File: config.mk
export PLATFORM = ihp-sg13g2
export DESIGN_NAME = gtech_and4_tree_pipe
export DESIGN_NICKNAME = d
export VERILOG_FILES = /design/src/rtl/gtech_tree_pkg.sv /design/src/rtl/gtech_and4_pipe_stage.sv /design/src/rtl/gtech_and4_tree_pipe.sv
export SDC_FILE = /design/constraint.sdc
export NUM_CORES = 1
export LEC_CHECK = 0
export ABC_AREA = 1
export BUFFER_PORTS_ARGS = -buffer_cell sg13g2_buf_4
export CORE_UTILIZATION = 50
export DETAILED_ROUTE_END_ITERATION = 8
export GPL_ROUTABILITY_DRIVEN = 1
export MAX_ROUTING_LAYER = Metal4
export PLACE_DENSITY = 0.82
export SLEW_MARGIN = 20
export SYNTH_ARGS = -nofsm -noshare
export SYNTH_HDL_FRONTEND = slang
export SYNTH_HIERARCHICAL = 1
export SYNTH_SLANG_ARGS = --single-unit
File: constraint.sdc
create_clock -name CP -period 1.2 [get_ports CP]
set_input_delay 0.12 -clock CP [delete_from_list [all_inputs] [get_ports CP]]
set_output_delay 0.12 -clock CP [all_outputs]
set_load 0.05 [all_outputs]
File: src/rtl/gtech_tree_pkg.sv
// Shared constants and elaboration-time sizing helpers for the AND4 reduction tree.
package gtech_tree_pkg;

  localparam int FANIN      = 4;
  localparam int MAX_LEVELS = 16;

  // Width of the vector entering level k of a tree fed with 'width' bits.
  function automatic int level_width(input int width, input int k);
    int w;
    w = width;
    for (int i = 0; i < MAX_LEVELS; i++) begin
      if (i < k) w = (w + FANIN - 1) / FANIN;
    end
    return w;
  endfunction

  // Number of AND4 levels needed to reach a single bit; never less than one.
  function automatic int clog4(input int n);
    int l;
    l = 0;
    for (int i = 0; i < MAX_LEVELS; i++) begin
      if (level_width(n, i) > 1) l = i + 1;
    end
    return (l < 1) ? 1 : l;
  endfunction

endpackage

File: src/rtl/gtech_and4_pipe_stage.sv
// One tree level: AND4 groups (LSB-first, 1-padded) into a data/tag/valid register.
// Latency 1 cycle; loads whenever empty or when downstream takes the held word.
module gtech_and4_pipe_stage
  import gtech_tree_pkg::*;
#(
  parameter int WIN  = 64,
  parameter int TAGW = 4
) (
  input  logic                              clk_i,
  input  logic                              rst_ni,
  input  logic                              up_vld_i,
  output logic                              up_rdy_o,
  input  logic [WIN-1:0]                    up_dat_i,
  input  logic [TAGW-1:0]                   up_tag_i,
  output logic                              dn_vld_o,
  input  logic                              dn_rdy_i,
  output logic [(WIN+FANIN-1)/FANIN-1:0]    dn_dat_o,
  output logic [TAGW-1:0]                   dn_tag_o
);

  localparam int WOUT = (WIN + FANIN - 1) / FANIN;

  logic [WOUT*FANIN-1:0] padded;
  logic [WOUT-1:0]       and_d;
  logic [WOUT-1:0]       dat_q;
  logic [TAGW-1:0]       tag_q;
  logic                  vld_q;
  logic                  load;

  // Missing bits of the top group read as 1 so they never pull the result low.
  always_comb begin
    padded             = '1;
    padded[WIN-1:0]    = up_dat_i;
  end

  for (genvar g = 0; g < WOUT; g++) begin : g_and4
    assign and_d[g] = &padded[g*FANIN +: FANIN];
  end

  assign load     = !vld_q || dn_rdy_i;
  assign up_rdy_o = load;

  always_ff @(posedge clk_i or negedge rst_ni) begin
    if (!rst_ni) begin
      vld_q <= 1'b0;
      dat_q <= '0;
      tag_q <= '0;
    end else if (load) begin
      vld_q <= up_vld_i;
      dat_q <= and_d;
      tag_q <= up_tag_i;
    end
  end

  assign dn_vld_o = vld_q;
  assign dn_dat_o = dat_q;
  assign dn_tag_o = tag_q;

endmodule

File: src/rtl/gtech_and4_tree_pipe.sv
// Pipelined AND-reduction of IN_DATA to Z with tag passthrough; LEVELS-cycle latency.
// Full throughput; IN_READY is combinational from OUT_READY through the valid chain.
module gtech_and4_tree_pipe
  import gtech_tree_pkg::*;
#(
  parameter int WIDTH = 64,
  parameter int TAGW  = 4
) (
  input  logic             CP,
  input  logic             CD,
  input  logic             IN_VALID,
  output logic             IN_READY,
  input  logic [WIDTH-1:0] IN_DATA,
  input  logic [TAGW-1:0]  IN_TAG,
  output logic             OUT_VALID,
  input  logic             OUT_READY,
  output logic             Z,
  output logic [TAGW-1:0]  OUT_TAG,
  output logic             BUSY
);

  localparam int LEVELS = clog4(WIDTH);

  // Index k is the boundary in front of level k; index LEVELS is the block output.
  logic [LEVELS:0] vld_w;
  logic [LEVELS:0] rdy_w;
  logic [TAGW-1:0] tag_w [0:LEVELS];

  assign vld_w[0]      = IN_VALID;
  assign tag_w[0]      = IN_TAG;
  assign IN_READY      = rdy_w[0];
  assign rdy_w[LEVELS] = OUT_READY;

  for (genvar k = 0; k < LEVELS; k++) begin : g_lvl
    localparam int WI = level_width(WIDTH, k);
    localparam int WO = level_width(WIDTH, k + 1);

    logic [WI-1:0] din;
    logic [WO-1:0] dout;

    if (k == 0) begin : g_src
      assign din = IN_DATA;
    end else begin : g_chain
      assign din = g_lvl[k-1].dout;
    end

    gtech_and4_pipe_stage #(
      .WIN  (WI),
      .TAGW (TAGW)
    ) u_stage (
      .clk_i    (CP),
      .rst_ni   (CD),
      .up_vld_i (vld_w[k]),
      .up_rdy_o (rdy_w[k]),
      .up_dat_i (din),
      .up_tag_i (tag_w[k]),
      .dn_vld_o (vld_w[k+1]),
      .dn_rdy_i (rdy_w[k+1]),
      .dn_dat_o (dout),
      .dn_tag_o (tag_w[k+1])
    );

    if (k == LEVELS - 1) begin : g_last
      assign Z = dout[0];
    end
  end

  assign OUT_VALID = vld_w[LEVELS];
  assign OUT_TAG   = tag_w[LEVELS];
  assign BUSY      = |vld_w[LEVELS:1];

endmodule

==> flow_metrics.env, run 1 <==
export IMPL_via_per_inst=4.66
export IMPL_syn_nets=288
export IMPL_critPathMostFrequentCell="nand2b_2"
export IMPL_ir_drop_mv=3.04
export IMPL_setup_total_negative_slack_ps=0
export IMPL_crit_type="reg -> out"
export IMPL_drive_above_1_share_pct=37.8
export IMPL_maxCapViolations=0
export IMPL_gr_usage_all_layers_pct=8.82
export IMPL_clock_latency_ps=220
export IMPL_synth_avg_cell_area_sq_um=15.3
export IMPL_num_nets_final=387
export IMPL_first_pass_iters=4
export IMPL_total_leakage_power_nw=151
export IMPL_cts_made_buffers=9
export IMPL_die_y_um=116
export IMPL_period_needed_ps=1130
export IMPL_netlist_instances=216
export IMPL_start_util_pct=51.6
export IMPL_netlist_area_sq_um=3310
export IMPL_io_pins=80
export IMPL_finalMaxSlewViolations=0
export IMPL_fmax_ghz=0.888
export IMPL_fanout_violations=0
export IMPL_postLayoutCoreUtil_pct=71.6
export IMPL_cts_hold_buf=0
export IMPL_yosysTopAreaCell="dfrbpq_1"
export IMPL_grt_overflow=0
export IMPL_design_core_area_sq_um=6400
export IMPL_max_slew_margin_pct=91.4
export IMPL_critPathSlowestCell="dfrbpq_2"
export IMPL_endpoint_kind="output port"
export IMPL_synth_top_area_share_pct=53.3
export IMPL_status="finished clean"
export IMPL_cts_buffer_depth=2
export IMPL_cts_sinks=36
export IMPL_fin_skew_ps=5.21
export IMPL_grt_pass1_vias=1661
export IMPL_drt_wl_total_um=5970
export IMPL_rsz0062_at_grt="no"
export IMPL_grt_max_degree=9
export IMPL_cts_root_buf="buf_4"
export IMPL_tap_cells=0
export IMPL_ant_nets=0
export IMPL_cp_start_kind="flip-flop"
export IMPL_vias=1491
export IMPL_swShare_pct=17.7
export IMPL_cp_cell_sequence="nand2_2, nand2b_2, nand2b_2, buf_1, buf_4"
export IMPL_power_density_nw_per_um2=589
export IMPL_rows=21
export IMPL_dieArea_sq_um=13500
export IMPL_yosys_cell_types_count=14
export IMPL_place_gp_congestion=0.732
export IMPL_dp_cells=303
export IMPL_synth_area_leaders="dfrbpq_1 (53%), nand2_1 (21%), nand2_2 (7.2%)"
export IMPL_cts_tree="done"
export IMPL_wl_per_cell_um=18.6
export IMPL_setup_viol=0
export IMPL_hold_viol=0
export IMPL_hp_class="in -> reg"
export IMPL_synth_seq_cells=36
export IMPL_p_clk_share_pct=21.5
export IMPL_clk_pin_slew_worst_paths_ps=40
export IMPL_p_switching_uw=477
export IMPL_drc=0
export IMPL_areaGrowthSynthToFinish_pct=38.6
export IMPL_ys_seq_area_share_pct=53.3
export IMPL_cp_max_fo=8
export IMPL_drtIter0Drc=35
export IMPL_insertedDiodeCount=0
export IMPL_grt_pass1_wl_um=9560
export IMPL_power_total_mw=2.70
export IMPL_fin_crit_sh_pct=93.9
export IMPL_stdcell_count=320
export IMPL_htree_levels=3
export IMPL_crit_required_ps=1080
export IMPL_portBuffers=79
export IMPL_die_w_um=116
export IMPL_ys_warnings_count=6
export IMPL_worst_slew_pin_transition_ps=215
export IMPL_max_stage_delay_ps=210
export IMPL_final_cell_mix="nand2_1 (96), buf_4 (88), dfrbpq_1 (35)"
export IMPL_combinationalPowerShare_pct=13.6
export IMPL_antenna_found_initial=0
export IMPL_worstPathArrival_ps=1010
export IMPL_intPower_mw=2.22
export IMPL_seqPwrFrac_pct=64.9
export IMPL_dpl_hpwl_um=4940
export IMPL_final_common_cell="nand2_1"
## timing repair
action                     in CTS  in global routing
gates resized for setup         0                  1
setup buffers                   1                  0
setup endpoints to repair       1                  2
## power by group through the flow
stage / Clock [mW] / Combinational, mW / Sequential [mW]
finish: 0.581 / 0.368 / 1.75
CTS: 0.597 / 0.370 / 1.75
global route: 0.653 / 0.398 / 1.76
global placement: 0 / 0.357 / 1.76
floorplan: 0 / 0.146 / 1.81
detailed placement: 0 / 0.366 / 1.77
## worst max-delay path: cells and delay by family (launching register included)
family / cells / cell delay (ps)
simple gates: 3 / 300
buf+inv: 2 / 280
flops: 1 / 210
## layer usage
metal	wire [um]	share of wire, %	GRT usage [%]	vias up
Metal2	3260	55	16.1	599
Metal4	48	0.80	0	0
Metal3	2660	45	9.99	10
Metal1	-	-	-	882
Metal5	0	0	-	-
## layout make-up
type | instances | area [sq um]
fill | 297 | 1820
sequential | 36 | 1770
multi-input combinational | 158 | 1270
timing repair buffer | 94 | 1260
clock buffer | 12 | 152
inverter | 16 | 105
clock inverter | 4 | 21.8
## kinds of logic after synthesis
family / synth area share [%]
and+or+nand+nor: 35.2
AOI/OAI and AO/OA: 3.29
DFF: 53.3
buffers and inverters: 8.12
## synth_stat cells (all sizes together)
cell type / number
nand3: 1
dfrbpq: 36
nand2b: 5
nand2: 118
inv: 16
buf: 6
o21ai: 12
nor2: 22
## path summary, 6_finish.rpt
| path | start | to | slack, ps | cells past startpoint |
|---|---|---|---|---|
| worst max register to register | g_lvl[2].u_stage/dn_vld_o | g_lvl[0].u_stage/dn_dat_o[0] | 100 | 8 |
| worst min-delay path | IN_TAG[3] | g_lvl[0].u_stage/dn_tag_o[3] | 70 | 3 |
| worst min register to register | g_lvl[1].u_stage/dn_tag_o[3] | g_lvl[2].u_stage/dn_tag_o[3] | 290 | 2 |
| worst max-delay path | g_lvl[2].u_stage/dn_vld_o | IN_READY | 70 | 5 |
| max in group asynchronous | CD | g_lvl[0].u_stage/dn_dat_o[5] | 660 | 3 |
| min in group asynchronous | CD | g_lvl[2].u_stage/dn_tag_o[1] | 100 | 1 |
## through the flow
step / area, sq um / hold slack [ps] / setup slack [ps]
floorplan: 3310 / 217 / 19.8
global placement: 4400 / 272 / 155
detailed placement: 4400 / 278 / 115
CTS: 4580 / 60.3 / 68.1
global route: 4580 / 54.6 / 0.563
finish: 4580 / 67.6 / 73.3
## state kept, by name, summed over array words and instances (netlist names)
register and flops:
g_lvl.u_stage/dn_dat_o 21, g_lvl.u_stage/dn_tag_o 12, g_lvl.u_stage/dn_vld_o 3
Note: power is estimated with default switching activity, not from simulation.
==> inputs of run 2 (changes only) <==
--- a/config.mk
+++ b/config.mk
@@ -8,10 +8,10 @@
 export ABC_AREA = 1
 export BUFFER_PORTS_ARGS = -buffer_cell sg13g2_buf_4
 export CORE_UTILIZATION = 50
+export CTS_CLUSTER_SIZE = 8
 export DETAILED_ROUTE_END_ITERATION = 8
 export GPL_ROUTABILITY_DRIVEN = 1
-export MAX_ROUTING_LAYER = Metal4
-export PLACE_DENSITY = 0.82
+export PLACE_DENSITY = 0.93
 export SLEW_MARGIN = 20
 export SYNTH_ARGS = -nofsm -noshare
 export SYNTH_HDL_FRONTEND = slang
==> run 2 against run 1 <==
Effect of this change: critical path depth stayed put; critical path type unchanged; die area stayed put; sequential power hardly changed; cell count stayed put; global-route usage is 2.1 points lower; sequential share of layout area is 0.061 points higher; largest power group unchanged; fmax is 2.8% higher; largest cell class unchanged.
==> flow_metrics.env, run 2 (synthesis gave the netlist of run 1 again) <==
export IMPL_hp_start="IN_TAG[0]"
export IMPL_place_gp_congestion=0.550
export IMPL_cts_made_buffers=9
export IMPL_drive_above_1_share_pct=36.6
export IMPL_cp_max_fo=4
export IMPL_status="finished clean"
export IMPL_cts_sinks=36
export IMPL_clock_latency_ps=220
export IMPL_period_needed_ps=1100
export IMPL_start_util_pct=51.6
export IMPL_hold_viol=0
export IMPL_max_stage_delay_ps=210
export IMPL_grt_pass1_vias=1635
export IMPL_gr_usage_all_layers_pct=6.70
export IMPL_fmax_ghz=0.912
export IMPL_hp_class="in -> reg"
export IMPL_critPathSlowestCell="dfrbpq_2"
export IMPL_die_w_um=116
export IMPL_largest_reg_flops=21
export IMPL_max_slew_margin_pct=91.2
export IMPL_ant_nets=0
export IMPL_cts_root_buf="buf_4"
export IMPL_crit_required_ps=1080
export IMPL_cts_hold_buf=0
export IMPL_num_nets_final=387
export IMPL_ir_drop_mv=14.6
export IMPL_finalMaxSlewViolations=0
export IMPL_drc=0
export IMPL_areaGrowthSynthToFinish_pct=38.4
export IMPL_worstPathArrival_ps=980
export IMPL_setup_slack_ps=104
export IMPL_total_leakage_power_nw=153
export IMPL_endpoint_kind="output port"
export IMPL_antenna_found_initial=0
export IMPL_final_common_cell="nand2_1"
export IMPL_wl_metal4_um=76
export IMPL_final_cell_mix="nand2_1 (96), buf_4 (88), dfrbpq_1 (35)"
export IMPL_io_pins=80
export IMPL_grt_max_degree=9
export IMPL_grt_overflow=0
export IMPL_drtIter0Drc=47
export IMPL_timing_hold_ws_ps=62.1
export IMPL_critPathMostFrequentCell="nand2b_2"
export IMPL_reg2reg_from="g_lvl[2].u_stage/dn_vld_o"
export IMPL_htree_levels=3
export IMPL_hold_path_end="g_lvl[0].u_stage/dn_tag_o[0]"
export IMPL_fin_crit_sh_pct=91.3
export IMPL_tap_cells=0
export IMPL_fanout_violations=0
export IMPL_crit_type="reg -> out"
export IMPL_dieArea_sq_um=13500
export IMPL_via_per_inst=4.73
export IMPL_clk_pin_slew_worst_paths_ps=50
export IMPL_insertedDiodeCount=0
export IMPL_wl_per_cell_um=19.3
export IMPL_grt_pass1_wl_um=10200
export IMPL_power_density_nw_per_um2=591
export IMPL_dp_worst_setup_slack_ps=177
export IMPL_holdPathStages=3
export IMPL_maxCapViolations=0
export IMPL_cp_start_kind="flip-flop"
export IMPL_highest_layer="Metal4"
export IMPL_rows=21
export IMPL_setup_total_negative_slack_ps=0
export IMPL_design_core_area_sq_um=6400
export IMPL_metal2_length_um=3690
export IMPL_r2r_end="g_lvl[0].u_stage/dn_dat_o[0]"
export IMPL_cp_cell_sequence="nand2_2, nand2b_2, nand2b_2, buf_1, buf_4"
export IMPL_wl_metal3_um=2420
export IMPL_cts_buffer_depth=2
export IMPL_setup_viol=0
export IMPL_vias=1515
export IMPL_worst_slew_pin_transition_ps=220
export IMPL_r2r_slack_ps=100
export IMPL_die_y_um=116
export IMPL_reg2regPathDepth=8
export IMPL_first_pass_iters=4
export IMPL_rsz0062_at_grt="no"
export IMPL_portBuffers=79
export IMPL_cts_tree="done"
export IMPL_fin_skew_ps=8.88
export IMPL_drt_wl_total_um=6190
export IMPL_dpl_hpwl_um=5260
==> run 2: routing by layer <==
layer / GRT usage [%] / vias to the layer above
Metal2: 18.6 / 617
Metal4: 0 / 0
Metal5: 0 / -
Metal1: - / 881
Metal3: 9.44 / 17
==> run 2: how the worst max path moves through the flow <==
stage                                    startpoint                            to  slack, ps  depth (start not counted)
after global placement    g_lvl[2].u_stage/dn_vld_o  g_lvl[0].u_stage/dn_dat_o[3]        210                          7
after global routing      g_lvl[2].u_stage/dn_vld_o                      IN_READY         40                          5
after floorplan           g_lvl[2].u_stage/dn_vld_o  g_lvl[0].u_stage/dn_tag_o[0]         20                          8
after detailed placement  g_lvl[2].u_stage/dn_vld_o  g_lvl[0].u_stage/dn_dat_o[0]        180                          7
after CTS                 g_lvl[2].u_stage/dn_vld_o                      IN_READY        110                          5
final                     g_lvl[2].u_stage/dn_vld_o                      IN_READY        100                          5
==> run 2: repair_timing <==
| action | CTS | global route |
|---|---|---|
| endpoints found under the hold margin | 0 | 0 |
| resized for setup | 0 | 0 |
| endpoints found under the setup margin | 1 | 0 |
| setup buffers | 1 | 0 |
==> run 2: where the power goes <==
group	total [mW]	internal (mW)	switching, mW
clock network	0.593	0.313	0.280
logic	0.364	0.191	0.173
registers	1.75	1.72	0.0306
==> run 2: critical path, delay by kind of cell (launching register included) <==
kind | cells | cell delay (ps)
buffers and inverters | 2 | 230
DFF | 1 | 210
and+or+nand+nor | 3 | 320
==> run 2: metrics by stage <==
step	cells	cell area (sq um)	utilization, %	total power, mW
3_5_place_dp	303	4390	68.6	2.13
4_1_cts	320	4580	71.5	2.72
6_report	320	4580	71.5	2.70
5_1_grt	320	4580	71.5	2.82
2_1_floorplan	216	3310	-	1.95
3_3_place_gp	303	4390	68.6	2.12
==> run 2: layout make-up <==
class,instances,area [sq um]
clock inverters,4,21.8
clock buffers,12,152
multi-input cells,158,1270
repair buffers,94,1260
fillers,285,1830
flip-flops and latches,36,1770
inverters,16,105
==> inputs of run 3 (changes only) <==
--- a/config.mk
+++ b/config.mk
@@ -7,11 +7,11 @@
 export LEC_CHECK = 0
 export ABC_AREA = 1
 export BUFFER_PORTS_ARGS = -buffer_cell sg13g2_buf_4
-export CORE_UTILIZATION = 50
+export CORE_UTILIZATION = 45
 export CTS_CLUSTER_SIZE = 8
 export DETAILED_ROUTE_END_ITERATION = 8
 export GPL_ROUTABILITY_DRIVEN = 1
-export PLACE_DENSITY = 0.93
+export PLACE_DENSITY = 0.86
 export SLEW_MARGIN = 20
 export SYNTH_ARGS = -nofsm -noshare
 export SYNTH_HDL_FRONTEND = slang
==> run 3 against run 2 <==
Effect of this change: combinational power about the same; critical path depth stayed put; register-to-register slack about the same; routed wire length grew 1.2%; clock-buffer cell count fell by 3; die area up 7.7%; first-iteration DRC count is 13% higher; via count decreased by 1.6%; sequential cell count did not move; worst setup slack got worse by 20 ps; clock skew fell by 4.7 ps; fmax is 1.8% lower; highest routed layer unchanged.
==> flow_metrics.env, run 3 (synthesis gave the netlist of run 1 again) <==
export IMPL_combinationalPowerShare_pct=13.7
export IMPL_cts_root_buf="buf_4"
export IMPL_die_y_um=121
export IMPL_max_stage_delay_ps=210
export IMPL_io_pins=80
export IMPL_hold_viol=0
export IMPL_crit_buf_inv=2
export IMPL_grt_max_degree=9
export IMPL_crit_type="reg -> out"
export IMPL_design_core_area_sq_um=7110
export IMPL_cts_made_buffers=9
export IMPL_critPathLaunch="g_lvl[2].u_stage/dn_vld_o"
export IMPL_setup_viol=0
export IMPL_power_density_nw_per_um2=584
export IMPL_num_nets_final=388
export IMPL_dpl_hpwl_um=5210
export IMPL_finalMaxSlewViolations=0
export IMPL_max_slew_margin_pct=91.4
export IMPL_place_area_sq_um=4410
export IMPL_antenna_found_initial=0
export IMPL_worstPathArrival_ps=1000
export IMPL_cts_buffer_depth=2
export IMPL_total_leakage_power_nw=193
export IMPL_crit_family="simple AND/OR/NAND/NOR gates"
export IMPL_final_common_cell="nand2_1"
export IMPL_cts_tree="done"
export IMPL_cp_depth=5
export IMPL_critPathSlowestCell="dfrbpq_2"
export IMPL_grt_pass1_wl_um=9710
export IMPL_first_pass_iters=4
export IMPL_ant_nets=0
export IMPL_crit_required_ps=1080
export IMPL_intPower_mw=2.19
export IMPL_cts_sinks=36
export IMPL_wl_per_cell_um=19.7
export IMPL_reg2regPathDepth=7
export IMPL_hp_class="in -> reg"
export IMPL_postLayoutCoreUtil_pct=64.2
export IMPL_drtIter0Drc=53
export IMPL_p_clk_share_pct=20.6
export IMPL_cp_max_fo=5
export IMPL_swShare_pct=17.7
export IMPL_status="finished clean"
export IMPL_tap_cells=0
export IMPL_reg2reg_from="g_lvl[2].u_stage/dn_vld_o"
export IMPL_die_w_um=121
export IMPL_cp_endpoint="IN_READY"
export IMPL_largest_reg_flops=21
export IMPL_via_per_inst=4.69
export IMPL_fin_skew_ps=4.17
export IMPL_cp_start_kind="flip-flop"
export IMPL_fillers=366
export IMPL_critPathMostFrequentCell="nand2b_2"
export IMPL_ir_drop_mv=6.54
export IMPL_htree_levels=3
export IMPL_endpoint_kind="output port"
export IMPL_maxCapViolations=0
export IMPL_areaGrowthSynthToFinish_pct=38.1
export IMPL_setup_total_negative_slack_ps=0
export IMPL_p_switching_uw=471
export IMPL_rsz0062_at_grt="no"
export IMPL_cp_cell_sequence="nand2_2, nand2b_2, nand2b_2, buf_1, buf_4"
export IMPL_r2r_slack_ps=110
export IMPL_drive_above_1_share_pct=37.4
export IMPL_drc=0
export IMPL_worst_slew_pin_transition_ps=215
export IMPL_final_cell_mix="nand2_1 (96), buf_4 (88), dfrbpq_1 (35)"
export IMPL_clock_latency_ps=220
export IMPL_fmax_ghz=0.896
export IMPL_fin_crit_sh_pct=93.0
export IMPL_r2r_end="g_lvl[0].u_stage/dn_dat_o[5]"
export IMPL_place_gp_congestion=0.567
export IMPL_drt_wl_total_um=6260
export IMPL_period_needed_ps=1120
export IMPL_clk_pin_slew_worst_paths_ps=40
export IMPL_grt_overflow=0
export IMPL_grt_pass1_vias=1578
export IMPL_seqPwrFrac_pct=65.6
export IMPL_dieArea_sq_um=14600
export IMPL_insertedDiodeCount=0
export IMPL_power_total_mw=2.67
export IMPL_rows=22
export IMPL_start_util_pct=46.5
export IMPL_final_area_sq_um=4570
export IMPL_cts_resized_gates=0
export IMPL_fanout_violations=0
export IMPL_vias=1491
export IMPL_portBuffers=79
export IMPL_timing_hold_ws_ps=62.5
export IMPL_gr_usage_all_layers_pct=6.19
run 3: cell count changes in the layout (fill, tap and decap cells not counted), sizes merged:
cell,change
buf,-2
run 3: power groups by stage:
| stage | registers [mW] | clock network (mW) | logic [mW] |
|---|---|---|---|
| finish | 1.75 | 0.550 | 0.367 |
| global route | 1.76 | 0.624 | 0.396 |
| CTS | 1.75 | 0.565 | 0.370 |
| detailed placement | 1.77 | 0 | 0.366 |
| global placement | 1.76 | 0 | 0.359 |
| floorplan | 1.81 | 0 | 0.146 |
run 3: per-stage QoR:
| stage | worst slack [ps] | std cells |
|---|---|---|
| after floorplan | 19.8 | 216 |
| after global placement | 245 | 304 |
| after detailed placement | 197 | 304 |
| after CTS | 77.4 | 318 |
| after global routing | 15.0 | 318 |
| final | 83.7 | 318 |
run 3: cell type report:
cell class              instances  area (sq um)  area share, %
flip-flops and latches         36          1770           38.7
clock inverters                 4          21.8          0.477
clock buffers                   9           131           2.86
inverters                      16           105           2.31
repair buffers                 95          1270           27.8
multi-input cells             158          1270           27.9
run 3: tightest hold or removal path: cells and delay by family:
kind            cells  cell delay, ps
simple gates        1              30
buf+inv             1              60
compound gates      1              40
run 3: routing by layer:
metal	wire length [um]	vias to the layer above	GRT usage [%]
Metal1	-	877	-
Metal4	52	0	0
Metal3	2680	10	9.44
Metal5	0	-	0
Metal2	3530	604	16.1
run 3: worst min-delay path by stage:
stage                            startpoint                            to  slack, ps  cells after the start
2_1_floorplan                            CD  g_lvl[0].u_stage/dn_dat_o[0]        220                      0
3_3_place_gp   g_lvl[1].u_stage/dn_tag_o[3]  g_lvl[2].u_stage/dn_tag_o[3]        270                      2
3_5_place_dp   g_lvl[1].u_stage/dn_tag_o[2]  g_lvl[2].u_stage/dn_tag_o[2]        280                      2
4_1_cts                           IN_TAG[3]  g_lvl[0].u_stage/dn_tag_o[3]         60                      3
5_1_grt                           IN_TAG[1]  g_lvl[0].u_stage/dn_tag_o[1]         50                      3
6_report                          IN_TAG[3]  g_lvl[0].u_stage/dn_tag_o[3]         60                      3
run 3: timing repair:
item | 4_1_cts | 5_1_grt
setup buffers | 1 | 0
setup endpoints to repair | 1 | 0
hold buffers | 0 | 0
hold endpoints to repair | 0 | 0
